Note: the PDK is modified. The flow below ran on ASAP7 with modified .lib files, in which the cells' delays, pin capacitances and power were randomly rescaled. The results are therefore not those of the original ASAP7. The other PDK files (.lef, .gds, wire RC) are unchanged.

$ cat config.mk
export PLATFORM = asap7
export DESIGN_NAME = svc_soc_uart_rx_reg
export DESIGN_NICKNAME = d
export VERILOG_FILES = /design/src/rtl/svc_soc_uart_rx_pkg.sv /design/src/rtl/svc_uart_rx_phy.sv /design/src/rtl/svc_soc_uart_rx_reg.sv
export SDC_FILE = /design/constraint.sdc
export NUM_CORES = 1
export LEC_CHECK = 0
export ABC_AREA = 1
export BC_NLDM_LIB_FILES = /design/modified/asap7sc7p5t_AO_RVT_FF_nldm_211120.lib /design/modified/asap7sc7p5t_INVBUF_RVT_FF_nldm_220122.lib /design/modified/asap7sc7p5t_OA_RVT_FF_nldm_211120.lib /design/modified/asap7sc7p5t_SIMPLE_RVT_FF_nldm_211120.lib /design/modified/asap7sc7p5t_SEQ_RVT_FF_nldm_220123.lib
export BUFFER_PORTS_ARGS = -buffer_cell BUFx4_ASAP7_75t_R
export CAP_MARGIN = 20
export CORE_UTILIZATION = 50
export CORNER = BC
export DETAILED_ROUTE_END_ITERATION = 16
export GPL_ROUTABILITY_DRIVEN = 0
export PLACE_DENSITY = 0.75
export SLEW_MARGIN = 10
export SYNTH_ARGS = -nofsm -noshare
export SYNTH_HDL_FRONTEND = slang
export SYNTH_SLANG_ARGS = --single-unit
export TNS_END_PERCENT = 100
$ cat constraint.sdc
# times in ps, capacitances in fF
create_clock -name clk -period 260 [get_ports clk]
set_input_delay 65 -clock clk [delete_from_list [all_inputs] [get_ports clk]]
set_output_delay 65 -clock clk [all_outputs]
set_load 10 [all_outputs]
$ cat src/rtl/svc_soc_uart_rx_pkg.sv
// Shared constants for the UART receive register block: register offsets,
// STATUS bit positions and PHY FSM state encodings.
package svc_soc_uart_rx_pkg;

    localparam logic [3:0] REG_DATA   = 4'h0;
    localparam logic [3:0] REG_STATUS = 4'h4;
    localparam logic [3:0] REG_STATS  = 4'h8;

    localparam int STAT_NOT_EMPTY = 0;
    localparam int STAT_FULL      = 1;
    localparam int STAT_OVERRUN   = 2;
    localparam int STAT_FRAME_ERR = 3;
    localparam int STAT_COUNT_LSB = 8;

    typedef logic [1:0] phy_state_t;

    localparam phy_state_t ST_IDLE  = 2'd0;
    localparam phy_state_t ST_START = 2'd1;
    localparam phy_state_t ST_DATA  = 2'd2;
    localparam phy_state_t ST_STOP  = 2'd3;

endpackage

$ cat src/rtl/svc_uart_rx_phy.sv
// 8N1 receive PHY: 2-flop synchronizer, baud counter and start/data/stop FSM.
// Emits single-cycle byte_valid / frame_err strobes in the stop-bit sample cycle.
module svc_uart_rx_phy
    import svc_soc_uart_rx_pkg::*;
#(
    parameter int CLKS_PER_BIT = 868
) (
    input  logic       clk,
    input  logic       rst_n,
    input  logic       urx_pin,
    output logic       byte_valid,
    output logic [7:0] rx_byte,
    output logic       frame_err
);

    localparam int CW = $clog2(CLKS_PER_BIT);

    logic           sync1;
    logic           sync2;
    logic           line_prev;
    phy_state_t     state;
    logic [CW-1:0]  cnt;
    logic [2:0]     bit_idx;
    logic [7:0]     shreg;
    logic           tick;

    assign tick = (cnt == '0);

    // NOTE: sequential state uses non-blocking assignments so every flop samples pre-edge values.
    always_ff @(posedge clk) begin
        if (!rst_n) begin
            // Synchronizer resets to the idle level so reset release cannot fake a start edge.
            sync1     <= 1'b1;
            sync2     <= 1'b1;
            line_prev <= 1'b1;
            state     <= ST_IDLE;
            cnt       <= '0;
            bit_idx   <= '0;
            shreg     <= '0;
        end else begin
            sync1     <= urx_pin;
            sync2     <= sync1;
            line_prev <= sync2;
            case (state)
                ST_IDLE: begin
                    if (line_prev && !sync2) begin
                        cnt   <= CW'(CLKS_PER_BIT / 2);
                        state <= ST_START;
                    end
                end
                ST_START: begin
                    if (tick) begin
                        if (!sync2) begin
                            // Reload with period-1: the zero cycle itself is the last count.
                            cnt     <= CW'(CLKS_PER_BIT - 1);
                            bit_idx <= '0;
                            state   <= ST_DATA;
                        end else begin
                            state <= ST_IDLE;
                        end
                    end else begin
                        cnt <= cnt - CW'(1);
                    end
                end
                ST_DATA: begin
                    if (tick) begin
                        shreg   <= {sync2, shreg[7:1]};
                        cnt     <= CW'(CLKS_PER_BIT - 1);
                        bit_idx <= bit_idx + 3'd1;
                        if (bit_idx == 3'd7) begin
                            state <= ST_STOP;
                        end
                    end else begin
                        cnt <= cnt - CW'(1);
                    end
                end
                ST_STOP: begin
                    if (tick) begin
                        state <= ST_IDLE;
                    end else begin
                        cnt <= cnt - CW'(1);
                    end
                end
                default: state <= ST_IDLE;
            endcase
        end
    end

    assign byte_valid = (state == ST_STOP) && tick && sync2;
    assign frame_err  = (state == ST_STOP) && tick && !sync2;
    assign rx_byte    = shreg;

endmodule

$ cat src/rtl/svc_soc_uart_rx_reg.sv
// Memory-mapped UART receiver: PHY, receive FIFO, sticky flags and DATA/STATUS read decode.
// Optional receive counter at offset 0x8 when SVC_SOC_UART_RX_STATS_EN is defined.
module svc_soc_uart_rx_reg
    import svc_soc_uart_rx_pkg::*;
#(
    parameter int          CLOCK_FREQ = 100_000_000,
    parameter int          BAUD_RATE  = 115_200,
    parameter int          FIFO_DEPTH = 16,
    parameter logic [31:0] BASE_ADDR  = 32'h8000_0010
) (
    input  logic        clk,
    input  logic        rst_n,
    input  logic        urx_pin,
    input  logic        io_ren,
    input  logic [31:0] io_raddr,
    output logic [31:0] io_rdata,
    output logic        rx_avail
);

    localparam int CLKS_PER_BIT = CLOCK_FREQ / BAUD_RATE;
    localparam int AW           = $clog2(FIFO_DEPTH);

    logic        byte_valid;
    logic [7:0]  rx_byte;
    logic        frame_err_pulse;

    svc_uart_rx_phy #(
        .CLKS_PER_BIT (CLKS_PER_BIT)
    ) u_phy (
        .clk        (clk),
        .rst_n      (rst_n),
        .urx_pin    (urx_pin),
        .byte_valid (byte_valid),
        .rx_byte    (rx_byte),
        .frame_err  (frame_err_pulse)
    );

    logic [7:0]    mem [FIFO_DEPTH];
    logic [AW-1:0] wr_ptr;
    logic [AW-1:0] rd_ptr;
    logic [AW:0]   count;
    logic [AW:0]   count_next;
    logic          empty;
    logic          full;
    logic          push;
    logic          pop;
    logic          overrun_set;
    logic          overrun_q;
    logic          frame_err_q;

    logic          hit;
    logic [3:0]    ofs;
    logic          data_rd;
    logic          status_rd;
    logic [8:0]    count_wide;
    logic [7:0]    count_sat;
    logic [31:0]   status_word;
    logic [31:0]   rdata_next;
    logic [1:0]    unused_addr_bits;

    assign unused_addr_bits = io_raddr[1:0];

    assign hit       = io_ren && (io_raddr[31:4] == BASE_ADDR[31:4]);
    assign ofs       = {io_raddr[3:2], 2'b00};
    assign data_rd   = hit && (ofs == REG_DATA);
    assign status_rd = hit && (ofs == REG_STATUS);

    assign empty       = (count == '0);
    assign full        = (count == (AW+1)'(FIFO_DEPTH));
    assign pop         = data_rd && !empty;
    // A pop in the same cycle frees the slot, so a full FIFO can still accept.
    assign push        = byte_valid && (!full || pop);
    assign overrun_set = byte_valid && full && !pop;

    // NOTE: always_comb assigns every output a default first so no latch is inferred.
    always_comb begin
        count_next = count;
        case ({push, pop})
            2'b10:   count_next = count + (AW+1)'(1);
            2'b01:   count_next = count - (AW+1)'(1);
            default: count_next = count;
        endcase
    end

    // NOTE: FIFO storage is deliberately not reset; the pointers and count define validity.
    always_ff @(posedge clk) begin
        if (push) begin
            mem[wr_ptr] <= rx_byte;
        end
    end

    always_ff @(posedge clk) begin
        if (!rst_n) begin
            wr_ptr      <= '0;
            rd_ptr      <= '0;
            count       <= '0;
            overrun_q   <= 1'b0;
            frame_err_q <= 1'b0;
            rx_avail    <= 1'b0;
            io_rdata    <= '0;
        end else begin
            if (push) wr_ptr <= wr_ptr + AW'(1);
            if (pop)  rd_ptr <= rd_ptr + AW'(1);
            count       <= count_next;
            // Set terms are ORed last so a coincident STATUS read cannot swallow a new event.
            overrun_q   <= overrun_set     || (overrun_q   && !status_rd);
            frame_err_q <= frame_err_pulse || (frame_err_q && !status_rd);
            rx_avail    <= (count_next != '0);
            io_rdata    <= rdata_next;
        end
    end

`ifdef SVC_SOC_UART_RX_STATS_EN
    logic [31:0] rx_count;

    always_ff @(posedge clk) begin
        if (!rst_n) begin
            rx_count <= '0;
        end else if (push) begin
            rx_count <= rx_count + 32'd1;
        end
    end
`endif

    assign count_wide = 9'(count);
    assign count_sat  = count_wide[8] ? 8'hFF : count_wide[7:0];

    always_comb begin
        status_word                              = '0;
        status_word[STAT_NOT_EMPTY]              = !empty;
        status_word[STAT_FULL]                   = full;
        status_word[STAT_OVERRUN]                = overrun_q;
        status_word[STAT_FRAME_ERR]              = frame_err_q;
        status_word[STAT_COUNT_LSB +: 8]         = count_sat;
    end

    always_comb begin
        rdata_next = '0;
        if (hit) begin
            case (ofs)
                REG_DATA: begin
                    if (!empty) rdata_next = {23'b0, 1'b1, mem[rd_ptr]};
                end
                REG_STATUS: rdata_next = status_word;
`ifdef SVC_SOC_UART_RX_STATS_EN
                REG_STATS:  rdata_next = rx_count;
`endif
                default:    rdata_next = '0;
            endcase
        end
    end

endmodule
$ cat asap7_excerpts/config.mk
# Excerpt of asap7/config.mk
# A value set with ?= is a default, which the design's own settings replace.
export DONT_USE_CELLS          = *x1p*_ASAP7* *xp*_ASAP7*
export DONT_USE_CELLS          += SDF* ICG*
export IO_PLACER_H             ?= M4
export IO_PLACER_V             ?= M5
export PLACE_DENSITY ?= 0.60
export MIN_ROUTING_LAYER       ?= M2
export MIN_CLK_ROUTING_LAYER   ?= M4
export MAX_ROUTING_LAYER       ?= M7
$ cat asap7_excerpts/tech.lef
# Excerpt of asap7/lef/asap7_tech_1x_201209.lef
LAYER M1
  TYPE ROUTING ;
  DIRECTION VERTICAL ;
  PITCH 0.036 ;
  WIDTH 0.018 ;
END M1
LAYER M2
  TYPE ROUTING ;
  DIRECTION HORIZONTAL ;
  WIDTH 0.018 ;
  PITCH 0.045 0.036 ;
END M2
LAYER M3
  TYPE ROUTING ;
  DIRECTION VERTICAL ;
  PITCH 0.036 ;
  WIDTH 0.018 ;
END M3
LAYER M4
  TYPE ROUTING ;
  DIRECTION HORIZONTAL ;
  PITCH 0.048 ;
  WIDTH 0.024 ;
END M4
LAYER M5
  TYPE ROUTING ;
  DIRECTION VERTICAL ;
  PITCH 0.048 ;
  WIDTH 0.024 ;
END M5
LAYER M6
  TYPE ROUTING ;
  DIRECTION HORIZONTAL ;
  PITCH 0.064 ;
  WIDTH 0.032 ;
END M6
LAYER M7
  TYPE ROUTING ;
  DIRECTION VERTICAL ;
  PITCH 0.064 ;
  WIDTH 0.032 ;
  TYPE ROUTING ;
  DIRECTION VERTICAL ;
END M7
# Excerpt of asap7/lef/asap7sc7p5t_28_R_1x_220121a.lef
SITE asap7sc7p5t
  CLASS CORE ;
  SIZE 0.054 BY 0.270 ;
END asap7sc7p5t
$ cat asap7_excerpts/setRC.tcl
# Excerpt of asap7/setRC.tcl
# kohm/um and fF/um, for estimates until the routed wires are extracted.
set_layer_rc -layer M2 -resistance 4.62311E-02 -capacitance 1.84542E-01
set_layer_rc -layer M3 -resistance 3.63251E-02 -capacitance 1.53955E-01
set_layer_rc -layer M4 -resistance 2.03083E-02 -capacitance 1.89434E-01
set_layer_rc -layer M5 -resistance 1.93005E-02 -capacitance 1.71593E-01
set_layer_rc -layer M6 -resistance 1.18619E-02 -capacitance 1.76146E-01
set_layer_rc -layer M7 -resistance 1.25311E-02 -capacitance 1.47030E-01
set_wire_rc -signal -resistance 3.23151E-02 -capacitance 1.73323E-01
set_wire_rc -clock -resistance 5.13971E-02 -capacitance 1.44549E-01
$ cat asap7_excerpts/modified/cells.lib
/* Modified .lib (not the original ASAP7 values) */
/* An excerpt, not the whole library; the values are the modified ones that the flow read. It holds,
   for a selection of cell families, the type with the most total area after synthesis of the first
   run. It also covers part of the worst setup path after synthesis of the first run. Delay tables
   are given for some arcs of that path, cut to the rows and columns near its slews and loads. Of an
   arc's conditions, only those that set its delay on the path are kept. Further tables are
   examples, with their first few index points only. Units and nominal conditions, the same in each
   file, are given once. Everything else is left out. */
/* /design/modified/asap7sc7p5t_AO_RVT_FF_nldm_211120.lib (modified) */
library (asap7sc7p5t_AO_RVT_FF_nldm_211120) {
  delay_model : table_lookup;
  capacitive_load_unit (1,ff);
  leakage_power_unit : "1pW";
  time_unit : "1ps";
  voltage_unit : "1V";
  nom_voltage : 0.77;
  lu_table_template (delay_template_7x7_x1) {
    variable_1 : input_net_transition;
    variable_2 : total_output_net_capacitance;
  }
  power_lut_template (power_template_7x7_x1) {
    variable_1 : input_transition_time;
    variable_2 : total_output_net_capacitance;
  }
  cell (AO21x1_ASAP7_75t_R) {
    area : 0.08748;
    leakage_power () {
      value : 46.7486;
    }
    pin (Y) {
      direction : output;
      function : "(A1 * A2) + (B)";
      internal_power () {
        related_pin : "B";
        when : "(!A1 * !A2)";
        rise_power (power_template_7x7_x1) {
          index_1 ("5, 10, 20");
          index_2 ("0.72, 1.44");
          values ( \
            "0.122072, 0.127815", \
            "0.11621, 0.120936", \
            "0.112778, 0.117062" \
          );
        }
      }
    }
    pin (A1) {
      direction : input;
      capacitance : 0.576607;
      rise_capacitance : 0.576607;
      fall_capacitance : 0.568785;
    }
    pin (A2) {
      direction : input;
      capacitance : 0.589781;
      rise_capacitance : 0.589781;
      fall_capacitance : 0.589621;
    }
    pin (B) {
      direction : input;
      capacitance : 0.590051;
      rise_capacitance : 0.582941;
      fall_capacitance : 0.590051;
    }
  }
  cell (AOI21x1_ASAP7_75t_R) {
    area : 0.11664;
    pin (Y) {
      direction : output;
      function : "(!A1 * !B) + (!A2 * !B)";
      timing () {
        related_pin : "A1";
        timing_sense : negative_unate;
        timing_type : combinational;
        cell_rise (delay_template_7x7_x1) {
          index_1 ("5, 10, 20");
          index_2 ("0.72, 1.44");
          values ( \
            "3.92245, 5.0281", \
            "4.51378, 5.63858", \
            "5.33184, 6.65801" \
          );
        }
      }
    }
    pin (A1) {
      direction : input;
      capacitance : 1.153;
      rise_capacitance : 1.13765;
      fall_capacitance : 1.153;
    }
    pin (A2) {
      direction : input;
      capacitance : 1.01349;
      rise_capacitance : 1.01262;
      fall_capacitance : 1.01349;
    }
    pin (B) {
      direction : input;
      capacitance : 1.15471;
      rise_capacitance : 1.15471;
      fall_capacitance : 1.15239;
    }
  }
}
/* /design/modified/asap7sc7p5t_INVBUF_RVT_FF_nldm_220122.lib (modified) */
library (asap7sc7p5t_INVBUF_RVT_FF_nldm_211120) {
  lu_table_template (delay_template_7x7_x1) {
    variable_1 : input_net_transition;
    variable_2 : total_output_net_capacitance;
  }
  cell (BUFx2_ASAP7_75t_R) {
    area : 0.0729;
    leakage_power () {
      value : 82.6297;
    }
    pin (Y) {
      direction : output;
      function : "A";
      timing () {
        related_pin : "A";
        timing_sense : positive_unate;
        timing_type : combinational;
        cell_fall (delay_template_7x7_x1) {
          index_1 ("5, 10");
          index_2 ("5.76, 11.52");
          values ( \
            "17.0905, 23.1994", \
            "18.5075, 24.6147" \
          );
        }
      }
    }
    pin (A) {
      direction : input;
      capacitance : 0.519338;
      rise_capacitance : 0.519338;
      fall_capacitance : 0.519035;
    }
  }
  cell (INVx1_ASAP7_75t_R) {
    area : 0.04374;
    leakage_power () {
      value : 26.093;
    }
    pin (Y) {
      direction : output;
      function : "!A";
      timing () {
        related_pin : "A";
        timing_sense : negative_unate;
        timing_type : combinational;
        cell_rise (delay_template_7x7_x1) {
          index_1 ("5, 10");
          index_2 ("0.72, 1.44, 2.88");
          values ( \
            "4.01549, 5.54232, 8.53211", \
            "5.15819, 6.84248, 9.8188" \
          );
        }
      }
    }
    pin (A) {
      direction : input;
      capacitance : 0.499113;
      rise_capacitance : 0.499085;
      fall_capacitance : 0.499113;
    }
  }
}
/* /design/modified/asap7sc7p5t_OA_RVT_FF_nldm_211120.lib (modified) */
library (asap7sc7p5t_OA_RVT_FF_nldm_211120) {
  lu_table_template (delay_template_7x7_x1) {
    variable_1 : input_net_transition;
    variable_2 : total_output_net_capacitance;
  }
  cell (OAI21x1_ASAP7_75t_R) {
    area : 0.11664;
    leakage_power () {
      value : 44.8716;
    }
    pin (Y) {
      direction : output;
      function : "(!A1 * !A2) + (!B)";
      timing () {
        related_pin : "B";
        timing_sense : negative_unate;
        timing_type : combinational;
        when : "(!A1 * A2)";
        cell_fall (delay_template_7x7_x1) {
          index_1 ("20, 40, 80");
          index_2 ("0.72, 1.44, 2.88");
          values ( \
            "5.02837, 6.10423, 7.92137", \
            "6.2947, 7.69928, 10.0657", \
            "7.90182, 9.65656, 12.7974" \
          );
        }
      }
    }
    pin (A1) {
      direction : input;
      capacitance : 1.00376;
      rise_capacitance : 1.00376;
      fall_capacitance : 0.992185;
    }
    pin (A2) {
      direction : input;
      capacitance : 0.873925;
      rise_capacitance : 0.872864;
      fall_capacitance : 0.873925;
    }
    pin (B) {
      direction : input;
      capacitance : 1.1169;
      rise_capacitance : 1.1164;
      fall_capacitance : 1.1169;
    }
  }
}
/* /design/modified/asap7sc7p5t_SIMPLE_RVT_FF_nldm_211120.lib (modified) */
library (asap7sc7p5t_SIMPLE_RVT_FF_nldm_250407) {
  lu_table_template (delay_template_7x7) {
    variable_1 : input_net_transition;
    variable_2 : total_output_net_capacitance;
  }
  power_lut_template (power_template_7x7) {
    variable_1 : input_transition_time;
    variable_2 : total_output_net_capacitance;
  }
  cell (AND3x1_ASAP7_75t_R) {
    area : 0.08748;
    cell_leakage_power : 40.6238;
    leakage_power () {
      value : 40.6238;
    }
    pin (Y) {
      direction : output;
      function : "(A * B * C)";
      timing () {
        related_pin : "A";
        timing_sense : positive_unate;
        timing_type : combinational;
        cell_rise (delay_template_7x7) {
          index_1 ("5, 10");
          index_2 ("0.72, 1.44");
          values ( \
            "9.78098, 11.3706", \
            "10.5607, 12.1416" \
          );
        }
      }
    }
    pin (A) {
      direction : input;
      capacitance : 0.620656;
      rise_capacitance : 0.619801;
      fall_capacitance : 0.620656;
    }
    pin (B) {
      direction : input;
      capacitance : 0.581825;
      rise_capacitance : 0.581825;
      fall_capacitance : 0.571212;
    }
    pin (C) {
      direction : input;
      capacitance : 0.613146;
      rise_capacitance : 0.613146;
      fall_capacitance : 0.601804;
    }
  }
  cell (FAx1_ASAP7_75t_R) {
    area : 0.20412;
    cell_leakage_power : 98.8924;
    leakage_power () {
      value : 98.8924;
    }
    pin (CON) {
      direction : output;
      function : "(!A * !B) + (!A * !CI) + (!B * !CI)";
      timing () {
        related_pin : "CI";
        timing_sense : negative_unate;
        timing_type : combinational;
        when : "(!A * B)";
        cell_rise (delay_template_7x7) {
          index_1 ("5, 10, 20");
          index_2 ("0.72, 1.44, 2.88");
          values ( \
            "7.0069, 9.02564, 12.9627", \
            "7.7481, 9.7799, 13.7452", \
            "9.35059, 11.3733, 15.3427" \
          );
        }
      }
    }
    pin (SN) {
      direction : output;
      function : "(A * B * !CI) + (A * !B * CI) + (!A * B * CI) + (!A * !B * !CI)";
    }
    pin (A) {
      direction : input;
      capacitance : 1.53246;
      rise_capacitance : 1.53246;
      fall_capacitance : 1.53105;
    }
    pin (B) {
      direction : input;
      capacitance : 1.68148;
      rise_capacitance : 1.67903;
      fall_capacitance : 1.68148;
    }
    pin (CI) {
      direction : input;
      capacitance : 1.23847;
      rise_capacitance : 1.23678;
      fall_capacitance : 1.23847;
    }
  }
  cell (NAND2x1_ASAP7_75t_R) {
    area : 0.08748;
    cell_leakage_power : 59.8787;
    leakage_power () {
      value : 59.8787;
    }
    pin (Y) {
      direction : output;
      function : "(!A) + (!B)";
      timing () {
        related_pin : "B";
        timing_sense : negative_unate;
        timing_type : combinational;
        cell_rise (delay_template_7x7) {
          index_1 ("5, 10, 20");
          index_2 ("0.72, 1.44, 2.88");
          values ( \
            "5.48206, 7.31464, 10.8039", \
            "6.86741, 8.72642, 12.2234", \
            "8.84066, 11.2992, 15.193" \
          );
        }
      }
    }
    pin (A) {
      direction : input;
      capacitance : 0.960292;
      rise_capacitance : 0.960292;
      fall_capacitance : 0.930326;
    }
    pin (B) {
      direction : input;
      capacitance : 0.961689;
      rise_capacitance : 0.960257;
      fall_capacitance : 0.961689;
    }
  }
  cell (NOR2x1_ASAP7_75t_R) {
    area : 0.08748;
    cell_leakage_power : 35.3221;
    leakage_power () {
      value : 35.3221;
    }
    pin (Y) {
      direction : output;
      function : "(!A * !B)";
      timing () {
        related_pin : "A";
        timing_sense : negative_unate;
        timing_type : combinational;
        cell_fall (delay_template_7x7) {
          index_1 ("5, 10");
          index_2 ("0.72, 1.44, 2.88");
          values ( \
            "3.69227, 4.63798, 6.46303", \
            "4.49153, 5.4466, 7.28252" \
          );
        }
      }
      internal_power () {
        related_pin : "B";
        rise_power (power_template_7x7) {
          index_1 ("5, 10");
          index_2 ("0.72, 1.44, 2.88");
          values ( \
            "0.530327, 0.542583, 0.55244", \
            "0.516701, 0.526865, 0.540259" \
          );
        }
      }
    }
    pin (A) {
      direction : input;
      capacitance : 0.99139;
      rise_capacitance : 0.958003;
      fall_capacitance : 0.99139;
    }
    pin (B) {
      direction : input;
      capacitance : 1.00481;
      rise_capacitance : 1.00481;
      fall_capacitance : 1.00303;
    }
  }
  cell (TIELOx1_ASAP7_75t_R) {
    area : 0.04374;
    cell_leakage_power : 1.03192;
    leakage_power () {
      value : 1.03192;
    }
    pin (L) {
      direction : output;
      function : "0";
    }
  }
  cell (XOR2x2_ASAP7_75t_R) {
    area : 0.16038;
    cell_leakage_power : 129.33;
    leakage_power () {
      value : 129.33;
    }
    pin (Y) {
      direction : output;
      function : "(A * !B) + (!A * B)";
      timing () {
        related_pin : "A";
        timing_sense : non_unate;
        timing_type : combinational;
        cell_rise (delay_template_7x7) {
          index_1 ("5, 10");
          index_2 ("1.44, 2.88");
          values ( \
            "18.542, 20.6172", \
            "19.7198, 21.7983" \
          );
        }
      }
    }
    pin (A) {
      direction : input;
      capacitance : 0.707036;
      rise_capacitance : 0.65229;
      fall_capacitance : 0.707036;
    }
    pin (B) {
      direction : input;
      capacitance : 0.768035;
      rise_capacitance : 0.768035;
      fall_capacitance : 0.763392;
    }
  }
}
/* /design/modified/asap7sc7p5t_SEQ_RVT_FF_nldm_220123.lib (modified) */
library (asap7sc7p5t_SEQ_RVT_FF_nldm_220123) {
  lu_table_template (delay_template_7x7) {
    variable_1 : input_net_transition;
    variable_2 : total_output_net_capacitance;
  }
  power_lut_template (passive_power_template_7x1) {
    variable_1 : input_transition_time;
  }
  cell (DFFHQNx1_ASAP7_75t_R) {
    area : 0.2916;
    leakage_power () {
      value : 113.024;
    }
    pin (QN) {
      direction : output;
      function : "IQN";
      timing () {
        related_pin : "CLK";
        timing_sense : non_unate;
        timing_type : rising_edge;
        cell_rise (delay_template_7x7) {
          index_1 ("5, 10, 20");
          index_2 ("0.72, 1.44, 2.88");
          values ( \
            "18.5652, 20.3974, 23.3931", \
            "19.4303, 21.2406, 24.2397", \
            "20.8404, 22.6738, 25.6689" \
          );
        }
      }
    }
    pin (CLK) {
      direction : input;
      capacitance : 0.52201;
      rise_capacitance : 0.517449;
      fall_capacitance : 0.52201;
      internal_power () {
        when : "(!D * !QN)";
        fall_power (passive_power_template_7x1) {
          index_1 ("5, 10");
          values ( \
            "0.70804, 0.702325" \
          );
        }
      }
    }
    pin (D) {
      direction : input;
      capacitance : 0.62135;
      rise_capacitance : 0.62135;
      fall_capacitance : 0.619256;
    }
    ff (IQN,IQNN) {
      clocked_on : "CLK";
      next_state : "!D";
    }
  }
}
# results with the modified .lib
-- Yosys cells after proc, flatten, opt, wreduce, memory -nomap -nowiden
Memory sizes are Yosys's and may differ from the RTL's. A register that Yosys moved wholly into a read port is not among the register bits.
Index checks and enable logic that the tools add are counted.
- reductions and logical operators: 32
- eq/ne operators: 17
- add/sub/neg operators: 6
- muxes and demuxes: 24
- operators by type and width (kind ; number):
    32-bit one-hot mux with 2 select lines ; 1
    10-bit two-way mux ; 5
    10-bit one-hot mux with 4 select lines ; 1
    28-bit equality test, second input constant ; 1
    1-bit logical AND ; 13
    2-bit two-way mux ; 6
    10-bit zero test ; 1
    2-bit by 1-bit != test with 1-bit output, second input constant ; 5
    5-bit one-hot mux with 2 select lines ; 1
    10-bit by 1-bit subtractor with 10-bit output, second input constant ; 1
    3-bit two-way mux ; 3
    9-bit two-way mux ; 1
    4-bit by 1-bit adder with 4-bit output, second input constant ; 2
    4-bit two-way mux ; 2
    2-bit one-hot mux with 4 select lines ; 1
    2-bit by 1-bit equality test with 1-bit output, second input constant ; 3
    2-bit equality test, second input constant ; 3
    3-bit one-hot mux with 2 select lines ; 1
    5-bit by 1-bit adder with 5-bit output, second input constant ; 1
    5-bit equality test, second input constant ; 1
    1-bit zero test ; 5
    5-bit zero test ; 1
    5-bit AND reduction ; 1
    5-bit nonzero test ; 1
    13 further kinds ; 18
- input bits: 36
- logic and storage cells: 94
- output and inout port bits: 33
- flip-flop bits (word level): 74
- memories kept: 1
- RAM bits: 128
- memories (memory ; words ; bits a word ; read ports ; clocked after memory_dff ; wr ports ; RTL line ; source):
    mem ; 16 ; 8 ; 1 ; 1 ; 1 ; svc_soc_uart_rx_reg.sv:38 ; logic [7:0] mem [FIFO_DEPTH];

-- Logic depth before layout (Yosys ltp)
Gate-level depths: netlist of the first run.
- depth in word-level cells: 9
- mapped depth: 19

-- Cells and area by module
A second synthesis of the first run with hierarchy kept.
- cells, all modules: 1095
- area total of the unflattened synthesis: 137.562 µm²
- by module, submodules not included (module ; seq. area each (µm²) ; area an instance (µm²) ; times used ; cells an instance):
    svc_soc_uart_rx_reg ; 46.948 ; 116.582 ; 1 ; 932
    svc_uart_rx_phy ; 7.582 ; 20.981 ; 1 ; 163

-- Least setup slack after synthesis of the first run
OpenSTA, ideal clock, no wires.
- path type: input to register
- start point: input port io_raddr[4]
- end point: register rx_avail
- setup slack: 45.1 ps
- arrival: 206.6 ps
- library setup time: 8.3 ps
- stages on the path: 18
- required time: 251.7 ps
- cell sequence: INVx1 NOR2x1 NAND2x1 NOR2x1 NAND2x1 NOR3x1 BUFx2 NAND2x1 INVx1 FAx1 INVx1 FAx1 OAI21x1 AOI21x1 NOR2x1 INVx1 NOR2x1 OAI21x1
- word-level cells in the longest chain between the ends: 9
- elaborated cells between the ends (all ways): 10
- classes of those cells: 3 x eq/ne; 1 x mux; 6 x reduce/logical
- ends and longest elaborated chain (element ; RTL line ; source):
    from (decl) ; svc_soc_uart_rx_reg.sv:15 ; input logic [31:0] io_raddr,
    28-bit equality test (*) ; svc_soc_uart_rx_reg.sv:63 ; assign hit = io_ren && (io_raddr[31:4] == BASE_ADDR[31:4]);
    1-bit logical AND (*) ; svc_soc_uart_rx_reg.sv:63 ;
    1-bit logical AND (*) ; svc_soc_uart_rx_reg.sv:65 ; assign data_rd = hit && (ofs == REG_DATA);
    1-bit logical AND (*) ; svc_soc_uart_rx_reg.sv:70 ; assign pop = data_rd && !empty;
    1-bit logical OR ; svc_soc_uart_rx_reg.sv:72 ; assign push = byte_valid && (!full || pop);
    1-bit logical AND ; svc_soc_uart_rx_reg.sv:72 ;
    2-bit by 1-bit equality test with 1-bit output or 2-bit equality test (tied branches) ; svc_soc_uart_rx_reg.sv:78 ; case ({push, pop})
    5-bit one-hot mux with 2 select lines (*) ; svc_soc_uart_rx_reg.sv:78 ;
    5-bit nonzero test (*) ; svc_soc_uart_rx_reg.sv:108 ; rx_avail <= (count_next != '0);
    to (signal assigned) ; svc_soc_uart_rx_reg.sv:108 ;
    to (decl) ; svc_soc_uart_rx_reg.sv:17 ; output logic rx_avail
Mark *: on every way between the ends. The rest lies on a longest branch, timed or not.
A chain may end at the register's enable or synchronous reset.

-- Worst setup path after layout of the first run
- start point: register u_phy.cnt[0]
- end point: register rx_avail
- word-level cells in the longest chain between the ends: 7
- elaborated cells between the ends (all ways): 8
- classes of those cells: 2 x eq/ne; 1 x mux; 5 x reduce/logical
- ends and longest elaborated chain (element ; RTL line ; source):
    from (decl) ; svc_uart_rx_phy.sv:22 ; logic [CW-1:0] cnt;
    from (signal assigned) ; svc_uart_rx_phy.sv:47 ; cnt <= CW'(CLKS_PER_BIT / 2);
    from (signal assigned) ; svc_uart_rx_phy.sv:55 ; cnt <= CW'(CLKS_PER_BIT - 1);
    from (signal assigned) ; svc_uart_rx_phy.sv:62 ; cnt <= cnt - CW'(1);
    10-bit zero test (*) ; svc_uart_rx_phy.sv:27 ; assign tick = (cnt == '0);
    1-bit logical AND (*) (2 in series) ; svc_uart_rx_phy.sv:89 ; assign byte_valid = (state == ST_STOP) && tick && sync2;
    1-bit logical AND (*) ; svc_soc_uart_rx_reg.sv:72 ;
    2-bit by 1-bit equality test with 1-bit output or 2-bit equality test (tied branches) ; svc_soc_uart_rx_reg.sv:78 ;
    5-bit one-hot mux with 2 select lines (*) ; svc_soc_uart_rx_reg.sv:78 ;
    5-bit nonzero test (*) ; svc_soc_uart_rx_reg.sv:108 ;
Marked as above.

-- Use of the excerpt's cells after synthesis of the first run
- instances and area (library cell ; number ; area of all instances (µm²)):
    DFFHQNx1 ; 187 ; 54.529
    AO21x1 ; 272 ; 23.795
    NOR2x1 ; 117 ; 10.235
    OAI21x1 ; 86 ; 10.031
    BUFx2 ; 76 ; 5.540
    NAND2x1 ; 62 ; 5.424
    AND3x1 ; 46 ; 4.024
    INVx1 ; 87 ; 3.805
    AOI21x1 ; 12 ; 1.400
    FAx1 ; 2 ; 0.408
    XOR2x2 ; 1 ; 0.160
    TIELOx1 ; 1 ; 0.044
    other types (18) ; 118 ; 13.720
    all cells ; 1067 ; 133.115

-- Slew, load and delay along the worst setup path after synthesis of the first run
OpenSTA, ideal clock, no wires.
- path type: input to register
- arrival at the input port: 65.0 ps
- arcs (library cell ; timing arc ; edges ; input transition (ps) ; fanout ; load (fF) ; arc delay (ps) ; output arrival (ps)):
    INVx1 ; A to Y ; fall to rise ; 0.0 ; 2 ; 1.96 ; 5.3 ; 70.3
    NOR2x1 ; A to Y ; rise to fall ; 9.8 ; 1 ; 0.96 ; 4.8 ; 75.1
    NAND2x1 ; B to Y ; fall to rise ; 5.2 ; 1 ; 1.00 ; 6.3 ; 81.4
    NOR2x1 ; B to Y ; rise to fall ; 9.6 ; 1 ; 0.96 ; 4.1 ; 85.4
    NAND2x1 ; B to Y ; fall to rise ; 5.2 ; 2 ; 2.31 ; 9.5 ; 94.9
    NOR3x1 ; A to Y ; rise to fall ; 16.5 ; 2 ; 1.39 ; 6.1 ; 101.0
    BUFx2 ; A to Y ; fall to fall ; 9.1 ; 10 ; 8.60 ; 21.3 ; 122.3
    NAND2x1 ; A to Y ; fall to rise ; 21.2 ; 2 ; 1.62 ; 13.6 ; 135.9
    INVx1 ; A to Y ; rise to fall ; 15.6 ; 2 ; 2.92 ; 10.2 ; 146.1
    FAx1 ; CI to CON ; fall to rise ; 13.6 ; 2 ; 1.11 ; 9.4 ; 155.6
    INVx1 ; A to Y ; rise to fall ; 15.3 ; 2 ; 1.84 ; 7.9 ; 163.5
    FAx1 ; CI to CON ; fall to rise ; 9.9 ; 3 ; 2.62 ; 13.0 ; 176.5
    OAI21x1 ; B to Y ; rise to fall ; 23.4 ; 2 ; 2.27 ; 7.5 ; 184.0
    AOI21x1 ; A1 to Y ; fall to rise ; 9.4 ; 1 ; 0.96 ; 4.8 ; 188.8
    NOR2x1 ; A to Y ; rise to fall ; 7.1 ; 2 ; 1.50 ; 5.1 ; 193.9
    INVx1 ; A to Y ; fall to rise ; 6.3 ; 1 ; 0.96 ; 4.8 ; 198.7
    NOR2x1 ; A to Y ; rise to fall ; 6.2 ; 1 ; 0.87 ; 4.1 ; 202.8
    OAI21x1 ; A2 to Y ; fall to rise ; 4.7 ; 1 ; 0.62 ; 3.8 ; 206.6
- arrival: 206.6 ps
- required time: 251.7 ps
- setup slack: 45.1 ps

# results with the modified .lib
==> results of run 1 <==
-- cell usage after synthesis, types with 2 or more instances --
library cell | count | area share (%)
INVx5 | 2 | 0.15
AOI211x1 | 2 | 0.26
NAND2x1 | 62 | 4.1
NOR3x2 | 3 | 0.66
OAI22x1 | 2 | 0.22
NOR2x1 | 117 | 7.7
NAND2x2 | 4 | 0.44
INVx1 | 87 | 2.9
AO32x1 | 2 | 0.18
BUFx2 | 76 | 4.2
NOR3x1 | 11 | 1.3
AND2x2 | 10 | 0.66
BUFx3 | 2 | 0.13
AND3x1 | 46 | 3.0
AOI21x1 | 12 | 1.1
INVx2 | 3 | 0.13
AO21x1 | 272 | 18
OA21x2 | 70 | 5.4
OAI21x1 | 86 | 7.5
DFFHQNx1 | 187 | 41
FAx1 | 2 | 0.31
-- report_power, final --
part           internal [W]  leakage (nW)  switching (W)
Clock              0.000569          4.09       0.000425
Combinational      0.000352          41.1       0.000360
Sequential          0.00117          19.1      0.0000844
-- layer usage --
metal	wire length, um	up-vias	share of wire, %
M1	-	3556	-
M2	1009	4948	40
M3	1204	504	48
M4	202	85	8.1
M5	77	0	3.1
M6	0	0	0
M7	0	-	0
-- worst max-delay path: stages (launching register included) --
cell and delay [ps]:
DFFHQNx1 28, NAND2x2 13, NOR2x2 7, NAND2x1 13, NOR3x1 7, NAND2x1 17
NAND2x1 11, INVx1 11, FAx1 9, INVx1 8, FAx1 11, INVx1 8
OAI21x1 4, AOI21x1 5, NOR2x1 5, INVx1 5, NOR2x1 4, OAI21x1 4
-- per-stage QoR --
step	area [um2]	util, %
after floorplan	133.9	-
after global placement	136.9	52.00
after detailed placement	136.9	52.00
after CTS	143.0	54.32
after global routing	143.0	54.32
final	143.0	54.32
-- area by class of cell --
| class | instances | share of cell area [%] |
|---|---|---|
| clock buffers | 19 | 2.508 |
| clock inverters | 12 | 1.764 |
| inverters | 93 | 2.977 |
| multi-input cells | 706 | 47.66 |
| flip-flops and latches | 187 | 38.12 |
| well taps | 120 | 2.446 |
| tie cells | 19 | 0.5810 |
| repair buffers | 56 | 3.945 |
-- kinds of logic after synthesis --
group	after synthesis	share of synthesized area, %
xor+xnor	1	0.1205
fa+ha+maj	2	0.3067
compound gates	448	32.68
flops	187	40.96
simple gates	255	18.09
buf+inv	173	7.798
other cells	1	0.03286
-- flip-flops by register name (all words and copies together), names as in the netlist, named ones only --
name             flops
count                5
frame_err_q          1
io_rdata            13
mem                128
overrun_q            1
rd_ptr               4
rx_avail             1
u_phy.bit_idx        3
u_phy.cnt           10
u_phy.line_prev      1
u_phy.rx_byte        8
u_phy.state          2
u_phy.sync1          1
u_phy.sync2          1
wr_ptr               4
-- worst max path at each step --
stage,from,to,slack [ps],depth (start not counted)
6_report,u_phy.cnt[0],rx_avail,79,17
5_1_grt,u_phy.cnt[0],rx_avail,70,17
4_1_cts,u_phy.cnt[0],rx_avail,78,17
3_5_place_dp,io_raddr[4],mem[14][3],38,13
3_3_place_gp,io_raddr[4],mem[13][3],39,13
2_1_floorplan,io_raddr[4],rx_avail,45,18
==> flow_metrics.tcl, run 1 <==
set metrics [dict create \
    status "finished clean" \
    ys_async_sr_fraction_pct 0 \
    hp-class "register to register" \
    r2r_end "rx_avail" \
    post_drt_via_cell_ratio 7.502 \
    power_w 0.002957 \
    worst_setup_path_end_kind "register" \
    holdPathStages 1 \
    grt_usage_pct 8.943 \
    setup_viol 0 \
    drt-pass1-iter-count 6 \
    clk_pin_slew_ps 14 \
    grt-ovfl-total 0 \
    ir_drop_mv 12.19 \
    fillers 1301 \
    reg2reg_depth 17 \
    gr-usage-m3_pct 17.92 \
    clk_latency_ps 54 \
    dp_hpwl_um 1659 \
    cp_max_fo 5 \
    cp-start-kind "register" \
    cts_sinks 187 \
    vias 9093 \
    ios 69 \
    hold_end "u_phy.sync2" \
    ys_seq_elements 187 \
    final_cell_mix "AO21x1 (272), DFFHQNx1 (187), NOR2x1 (117)" \
    gr-usage-m2_pct 21.80 \
    syn_avg_cell_area_um2 0.1248 \
    slew_headroom_pct 59.83 \
    crit_required_ps 308 \
    routed_wirelength_um 2494 \
    critPathArrivalTime_ps 229 \
    nNetsFinal 1118 \
    hold_viol 0 \
    ys_warn_count 1 \
    crit_type "register to register" \
    tightest_slew_ps 128.5 \
    n_antenna_cell 0 \
    h-tree-depth 4 \
    syn2layout_area_growth_pct 7.448 \
    tns_ps 0 \
    r2r-start "u_phy.cnt[0]" \
    hold_buffers 0 \
    hold_slack_ps 18.05 \
    power_density_mw_per_mm2 20680 \
    post-place-ws_ps 38.28 \
    cts_made_buffers 17 \
    drtIter0Drc 182 \
    r2r_slack_ps 79 \
    die_area_um2 335.5 \
    core_area_um2 263.3 \
    holdCritStartpoint "u_phy.sync1" \
    netlist_area_um2 133.1 \
    instances_no_fill 1212 \
    slew_violations 0 \
    multi_input_area_um2 68.16 \
    final_common_cell "AO21x1" \
    maxCapViolCount 0 \
    wl_per_cell_um 2.058 \
    initial_core_util_pct 50.55 \
    finalWorstSetupSlack_ps 78.94 \
    numPortBuffers 47 \
    cts-root-buf "BUFx4" \
    antenna_left 0 \
    top_usage_layer "M2" \
    synthCells 1067 \
    regArea_um2 54.53 \
    seq_area_frac_synth_pct 40.96 \
    fin_crit_ps 181.1 \
    rsz0062_at_grt "false" \
    grt_util_m4_pct 1.689 \
    postCtsSetupBuffers 0 \
    max_freq_mhz 5523 \
    fin_crit_sh_pct 69.64 \
    cts_tree "done" \
    dpl.cell_count 1181 \
    grt_pass1_vias 8135 \
    die_w_um 18.32 \
    row_count 60 \
    die_h_um 18.32 \
    post_cts_resize_count 0 \
    skew_ps 4.859 \
    grt_max_degree 65 \
    drive_gt1_share_pct 16.85 \
    grt_pass1_wl_um 3953 \
    synth-main-ff-cell "DFFHQNx1" \
    remaining_drc_errors 0 \
    p_leak_nw 64.37 \
    cts_buffer_depth 2 \
    synth_cell_types 30 \
]
No activity file was read; power rests on OpenSTA's default activity.
==> run 2, diff against run 1 <==
Clock period 260 ps to 170 ps, I/O delays scaled along.
# results with the modified .lib
==> run 2 against run 1 <==
Net effect: die area is the same; sequential share of layout area shrank 2.0 points; register-to-register slack lost 70 ps; final area grew 5.5%; non-clock buffer count grew 68; combinational power grew 62%; power grew 56%; first-iteration DRC count grew 20%; highest routed layer unchanged.
==> flow_metrics.tcl, run 2 (synthesized netlist as in run 1, its figures left out) <==
set metrics [dict create \
    status "finished clean" \
    reg2reg_depth 17 \
    cts_tree "done" \
    clk_pin_slew_ps 13 \
    cts-root-buf "BUFx4" \
    pwr-share-seq_pct 41.3 \
    r2r_slack_ps 9 \
    hold_buffers 0 \
    tightest_slew_ps 80.35 \
    cp-start-kind "register" \
    antenna_left 0 \
    max_stage_delay_ps 26 \
    grt_max_degree 65 \
    crit_chain "NAND2x2, NOR2x2, NAND2x1, NOR3x1, NAND2x1, NAND2x2, INVx2, FAx1, INVx1, FAx1, INVx1, OAI21x1, AOI21x1, NOR2x1, INVx2, NOR2x1, OAI21x1" \
    crit_type "register to register" \
    largest_reg_flops 128 \
    rsz0062_at_grt "false" \
    vias 9189 \
    p_sw_w 0.001373 \
    critPathTopFamily "simple AND/OR/NAND/NOR gates" \
    die_area_um2 335.5 \
    final_cell_mix "AO21x1 (272), DFFHQNx1 (187), NOR2x1 (116)" \
    h-tree-depth 4 \
    die_h_um 18.32 \
    gr-usage-m3_pct 18.87 \
    dp_hpwl_um 1778 \
    gr-usage-m2_pct 21.39 \
    swShare_pct 29.67 \
    critical-path-slowest-cell "DFFHQNx1" \
    grt_pass1_wl_um 4058 \
    hold_end "io_rdata[0]" \
    core_area_um2 263.3 \
    fin_crit_ps 160.7 \
    final_common_cell "AO21x1" \
    cts_made_buffers 17 \
    hold_viol 0 \
    slew_headroom_pct 74.89 \
    cp_max_fo 3 \
    critPathArrivalTime_ps 209 \
    holdCritStartpoint "io_raddr[2]" \
    crit_required_ps 219 \
    clk_latency_ps 56 \
    fin_crit_sh_pct 94.54 \
    grt_usage_pct 9.165 \
    p_int_w 0.003254 \
    wl_per_cell_um 1.988 \
    p_leak_nw 73.39 \
    fin_area_um2 150.8 \
    pwr-share-comb_pct 24.9 \
    reg_top3 "mem x128, io_rdata x13, u_phy.cnt x10" \
    nNetsFinal 1186 \
    cts_buffer_depth 2 \
    syn2layout_area_growth_pct 13.31 \
    holdPathStages 2 \
    maxCapViolCount 0 \
    tns_ps 0 \
    fillers 1374 \
    power_density_mw_per_mm2 30680 \
    ir_drop_mv 14.39 \
    placed_cell_area_um2 144.0 \
    n_antenna_cell 0 \
    drive_gt1_share_pct 22.57 \
    drtIter0Drc 219 \
    post_drt_via_cell_ratio 7.173 \
    hp-class "input pin to register" \
    row_count 60 \
    power_w 0.004627 \
    hold_slack_ps 5.667 \
    postCtsSetupBuffers 0 \
    drt-pass1-iter-count 4 \
    grt_pass1_vias 8441 \
    skew_ps 5.069 \
    initial_core_util_pct 50.55 \
    remaining_drc_errors 0 \
    numPortBuffers 47 \
    r2r-start "u_phy.cnt[1]" \
    slew_violations 0 \
    worst_setup_path_end_kind "register" \
    max_freq_mhz 6222 \
    ios 69 \
    clockPowerShare_pct 33.8 \
    die_w_um 18.32 \
    routed_wirelength_um 2547 \
    post_cts_resize_count 0 \
    top_register "mem" \
    top_usage_layer "M2" \
    grt-ovfl-total 0 \
    grt_util_m4_pct 2.229 \
    path_buf_inv 4 \
    cts_sinks 187 \
    r2r_end "rx_avail" \
    setup_viol 0 \
]
==> run 2: cell types whose count changed in the layout (fill, tap and decap cells not counted), moves of 2 or more <==
cell / previous run / this run
BUFx6f: 1 / 15
CKINVDCx8: 2 / 4
BUFx3: 8 / 61
INVx4: 3 / 1
NAND2x2: 4 / 7
INVx1: 87 / 82
INVx2: 3 / 6
NAND2x1: 62 / 59
==> run 2: worst max-delay path by stage <==
stage	startpoint	end	slack [ps]	depth (start not counted)
6_report	u_phy.cnt[1]	rx_avail	9	17
5_1_grt	u_phy.cnt[2]	rx_avail	2	17
4_1_cts	u_phy.cnt[2]	rx_avail	9	17
3_5_place_dp	io_raddr[31]	rx_avail	-17	18
3_3_place_gp	io_raddr[31]	rx_avail	-16	18
2_1_floorplan	io_raddr[31]	rx_avail	-2	18
==> run 2: per-layer routing <==
metal	part of all wire (%)	wire length, um	up-vias
M5	2.1	54	0
M4	7.9	202	71
M3	50	1282	417
M2	40	1008	5008
M6	0	0	0
M1	-	-	3693
M7	0	0	-
==> run 2: through the flow <==
stage               instances  worst slack [ps]  util (%)
global route             1281             1.705     57.28
finish                   1281             9.282     57.28
CTS                      1280             8.848     57.25
detailed placement       1248            -17.28     54.70
global placement         1248            -16.44     54.70
floorplan                1085            -2.190         -
==> run 2: cell type report <==
type	count	area (um2)	area share, %
timing repair buffer	124	12.39	8.217
multi-input combinational	706	68.39	45.35
tap	120	3.499	2.320
tie	19	0.8311	0.5510
sequential	187	54.53	36.15
inverter	93	4.461	2.958
clock buffer	19	3.587	2.378
clock inverter	13	3.135	2.078
==> run 2: worst reg2reg max path: cells and delay by family, from the launching register on <==
family | cells | stage delay (ps)
simple gates | 8 | 68
flops | 1 | 26
fa+ha+maj | 2 | 19
compound gates | 3 | 13
buf+inv | 4 | 29
==> run 2: power groups by stage <==
| stage | sequential, W | combinational, W | clock, W |
|---|---|---|---|
| after global placement | 0.00197 | 0.00114 | 0 |
| after global routing | 0.00192 | 0.00120 | 0.00162 |
| after floorplan | 0.00191 | 0.00105 | 0 |
| final | 0.00191 | 0.00115 | 0.00156 |
| after detailed placement | 0.00197 | 0.00115 | 0 |
| after CTS | 0.00191 | 0.00115 | 0.00157 |
==> run 3, diff against run 2 <==
Settings changed: PLACE_DENSITY 0.75 to 0.77.
Clock period 170 ps to 130 ps, I/O delays scaled along.
# results with the modified .lib
==> run 3 against run 2 <==
Net effect: the run now ends with negative setup slack unresolved; clock-buffer cell count fell by 2; utilization rose by 3.1 points; critical path depth fell by 3; critical endpoint is now mem[13][4].
==> flow_metrics.tcl, run 3 (synthesized netlist as in run 1, its figures left out) <==
set metrics [dict create \
    swShare_pct 28.91 \
    r2r-start "u_phy.cnt[0]" \
    postLayoutCoreUtil_pct 60.37 \
    holdPathStages 2 \
    crit_required_ps 176 \
    m3_length_um 1396 \
    antenna_left 0 \
    slew_headroom_pct 73.66 \
    drt-pass1-iter-count 4 \
    pwr-share-seq_pct 37.8 \
    violations "negative setup slack" \
    worst_setup_path_end_kind "register" \
    clockPowerShare_pct 30.6 \
    slew_violations 0 \
    ir_drop_mv 14.75 \
    cts_buffer_depth 2 \
    cp-start-kind "register" \
    grt-ovfl-total 0 \
    reg2reg_depth 14 \
    drive_gt1_share_pct 28.57 \
    core_area_um2 263.3 \
    remaining_drc_errors 0 \
    reg_top3 "mem x128, io_rdata x13, u_phy.cnt x10" \
    cts-root-buf "BUFx4" \
    largest_reg_flops 128 \
    wl_m2_um 998 \
    top_register "mem" \
    h-tree-depth 4 \
    skew_ps 5.431 \
    final_common_cell "AO21x1" \
    gr-usage-m3_pct 20.89 \
    cp_max_fo 10 \
    rsz0062_at_grt "true" \
    cts_tree "done" \
    grt_max_degree 61 \
    die_area_um2 335.5 \
    hold_viol 0 \
    fin_crit_ps 145.1 \
    final_cell_mix "AO21x1 (272), DFFHQNx1 (185), BUFx3 (113)" \
    r2r_end "mem[13][4]" \
    critPathArrivalTime_ps 192 \
    tightest_slew_ps 84.28 \
    clk_latency_ps 55 \
    status "complete, but fails checks" \
    vias 9639 \
    power_density_mw_per_mm2 40170 \
    initial_core_util_pct 50.55 \
    hold_slack_ps 3.819 \
    p_int_w 0.004539 \
    setup_viol 135 \
    routed_wirelength_um 2689 \
    hp-class "input pin to register" \
    finalWorstSetupSlack_ps -15.06 \
    n_antenna_cell 0 \
    hold_end "io_rdata[9]" \
    clk_pin_slew_ps 14 \
    nNetsFinal 1251 \
    cts_sinks 187 \
    pwr-share-comb_pct 31.6 \
    ios 69 \
    crit_type "register to register" \
    cts_made_buffers 17 \
    syn2layout_area_growth_pct 19.42 \
    fin_crit_sh_pct 111.6 \
    wl_m4_um 231 \
    top_usage_layer "M2" \
    drtIter0Drc 131 \
    maxCapViolCount 0 \
    grt_pass1_wl_um 4292 \
    dp_hpwl_um 1869 \
    grt_pass1_vias 8953 \
    p_sw_w 0.001846 \
    max_freq_mhz 6894 \
    p_leak_nw 84.48 \
    die_h_um 18.32 \
    grt_usage_pct 9.666 \
    row_count 60 \
    wl_per_cell_um 1.999 \
    r2r_slack_ps -15 \
    holdCritStartpoint "rst_n" \
    power_w 0.006385 \
    grt_util_m4_pct 2.056 \
    tns_ps -1313 \
    die_w_um 18.32 \
    post_drt_via_cell_ratio 7.167 \
    gr-usage-m2_pct 21.79 \
    numPortBuffers 47 \
    fillers 1312 \
]
==> run 3: worst max path at each step <==
stage                     cells after the start    endpoint  slack (ps)    startpoint
after floorplan                              18    rx_avail         -32  io_raddr[31]
after global placement                       17    rx_avail         -41  io_raddr[31]
after detailed placement                     17    rx_avail         -44  io_raddr[31]
after CTS                                    17    rx_avail         -12  u_phy.cnt[2]
after global routing                         17    rx_avail         -20  u_phy.cnt[0]
final                                        14  mem[13][4]         -15  u_phy.cnt[0]
==> run 3: per-layer routing <==
| layer | vias to the layer above | share of wire (%) |
|---|---|---|
| M1 | 3820 | - |
| M2 | 5244 | 37 |
| M3 | 500 | 52 |
| M4 | 75 | 8.6 |
| M5 | 0 | 2.3 |
| M6 | 0 | 0 |
| M7 | - | 0 |
==> run 3: worst max-delay path, cell delays in order, from the launching register on <==
cell and delay (ps):
DFFHQNx2 25, NAND2x2 10, NOR2x2 5, BUFx3 13
INVx5 4, NOR3x2 5, INVx5 5, NOR3x2 4
OAI21x1 6, NOR2x1 7, INVx3 6, NOR2x2 10
BUFx4f 17, AO21x1 9, OAI21x1 3
==> run 3: timing repair <==
action | CTS | global route
hold endpoints to repair | 1 | 1
gates cloned | 3 | 1
setup buffers | 8 | 2
pin swaps | 9 | 7
gates resized for setup | 38 | 27
hold buffers | 1 | 1
setup endpoints to repair | 122 | 164
==> run 3: stage by stage <==
stage,cells,setup WS (ps),cell area [um2]
5_1_grt,1345,-19.89,159.0
6_report,1345,-15.06,159.0
3_5_place_dp,1299,-43.66,149.5
3_3_place_gp,1299,-41.36,149.5
4_1_cts,1342,-12.50,157.7
2_1_floorplan,1085,-31.83,136.6
==> run 3: power groups by stage <==
| stage | Clock (W) | Sequential [W] | Combinational, W |
|---|---|---|---|
| global placement | 0 | 0.00249 | 0.00187 |
| global route | 0.00202 | 0.00242 | 0.00209 |
| detailed placement | 0 | 0.00249 | 0.00188 |
| CTS | 0.00196 | 0.00242 | 0.00199 |
| finish | 0.00195 | 0.00242 | 0.00202 |
| floorplan | 0 | 0.00250 | 0.00137 |
==> run 3: final cells by class <==
type	count	area, um2	area share (%)
Inverter	93	4.607	2.898
Clock buffer	17	3.368	2.119
Clock inverter	14	2.697	1.697
Sequential cell	187	54.56	34.32
Multi-Input combinational cell	706	69.78	43.90
Timing Repair Buffer	189	19.62	12.35
Tie cell	19	0.8311	0.5228
Tap cell	120	3.499	2.201
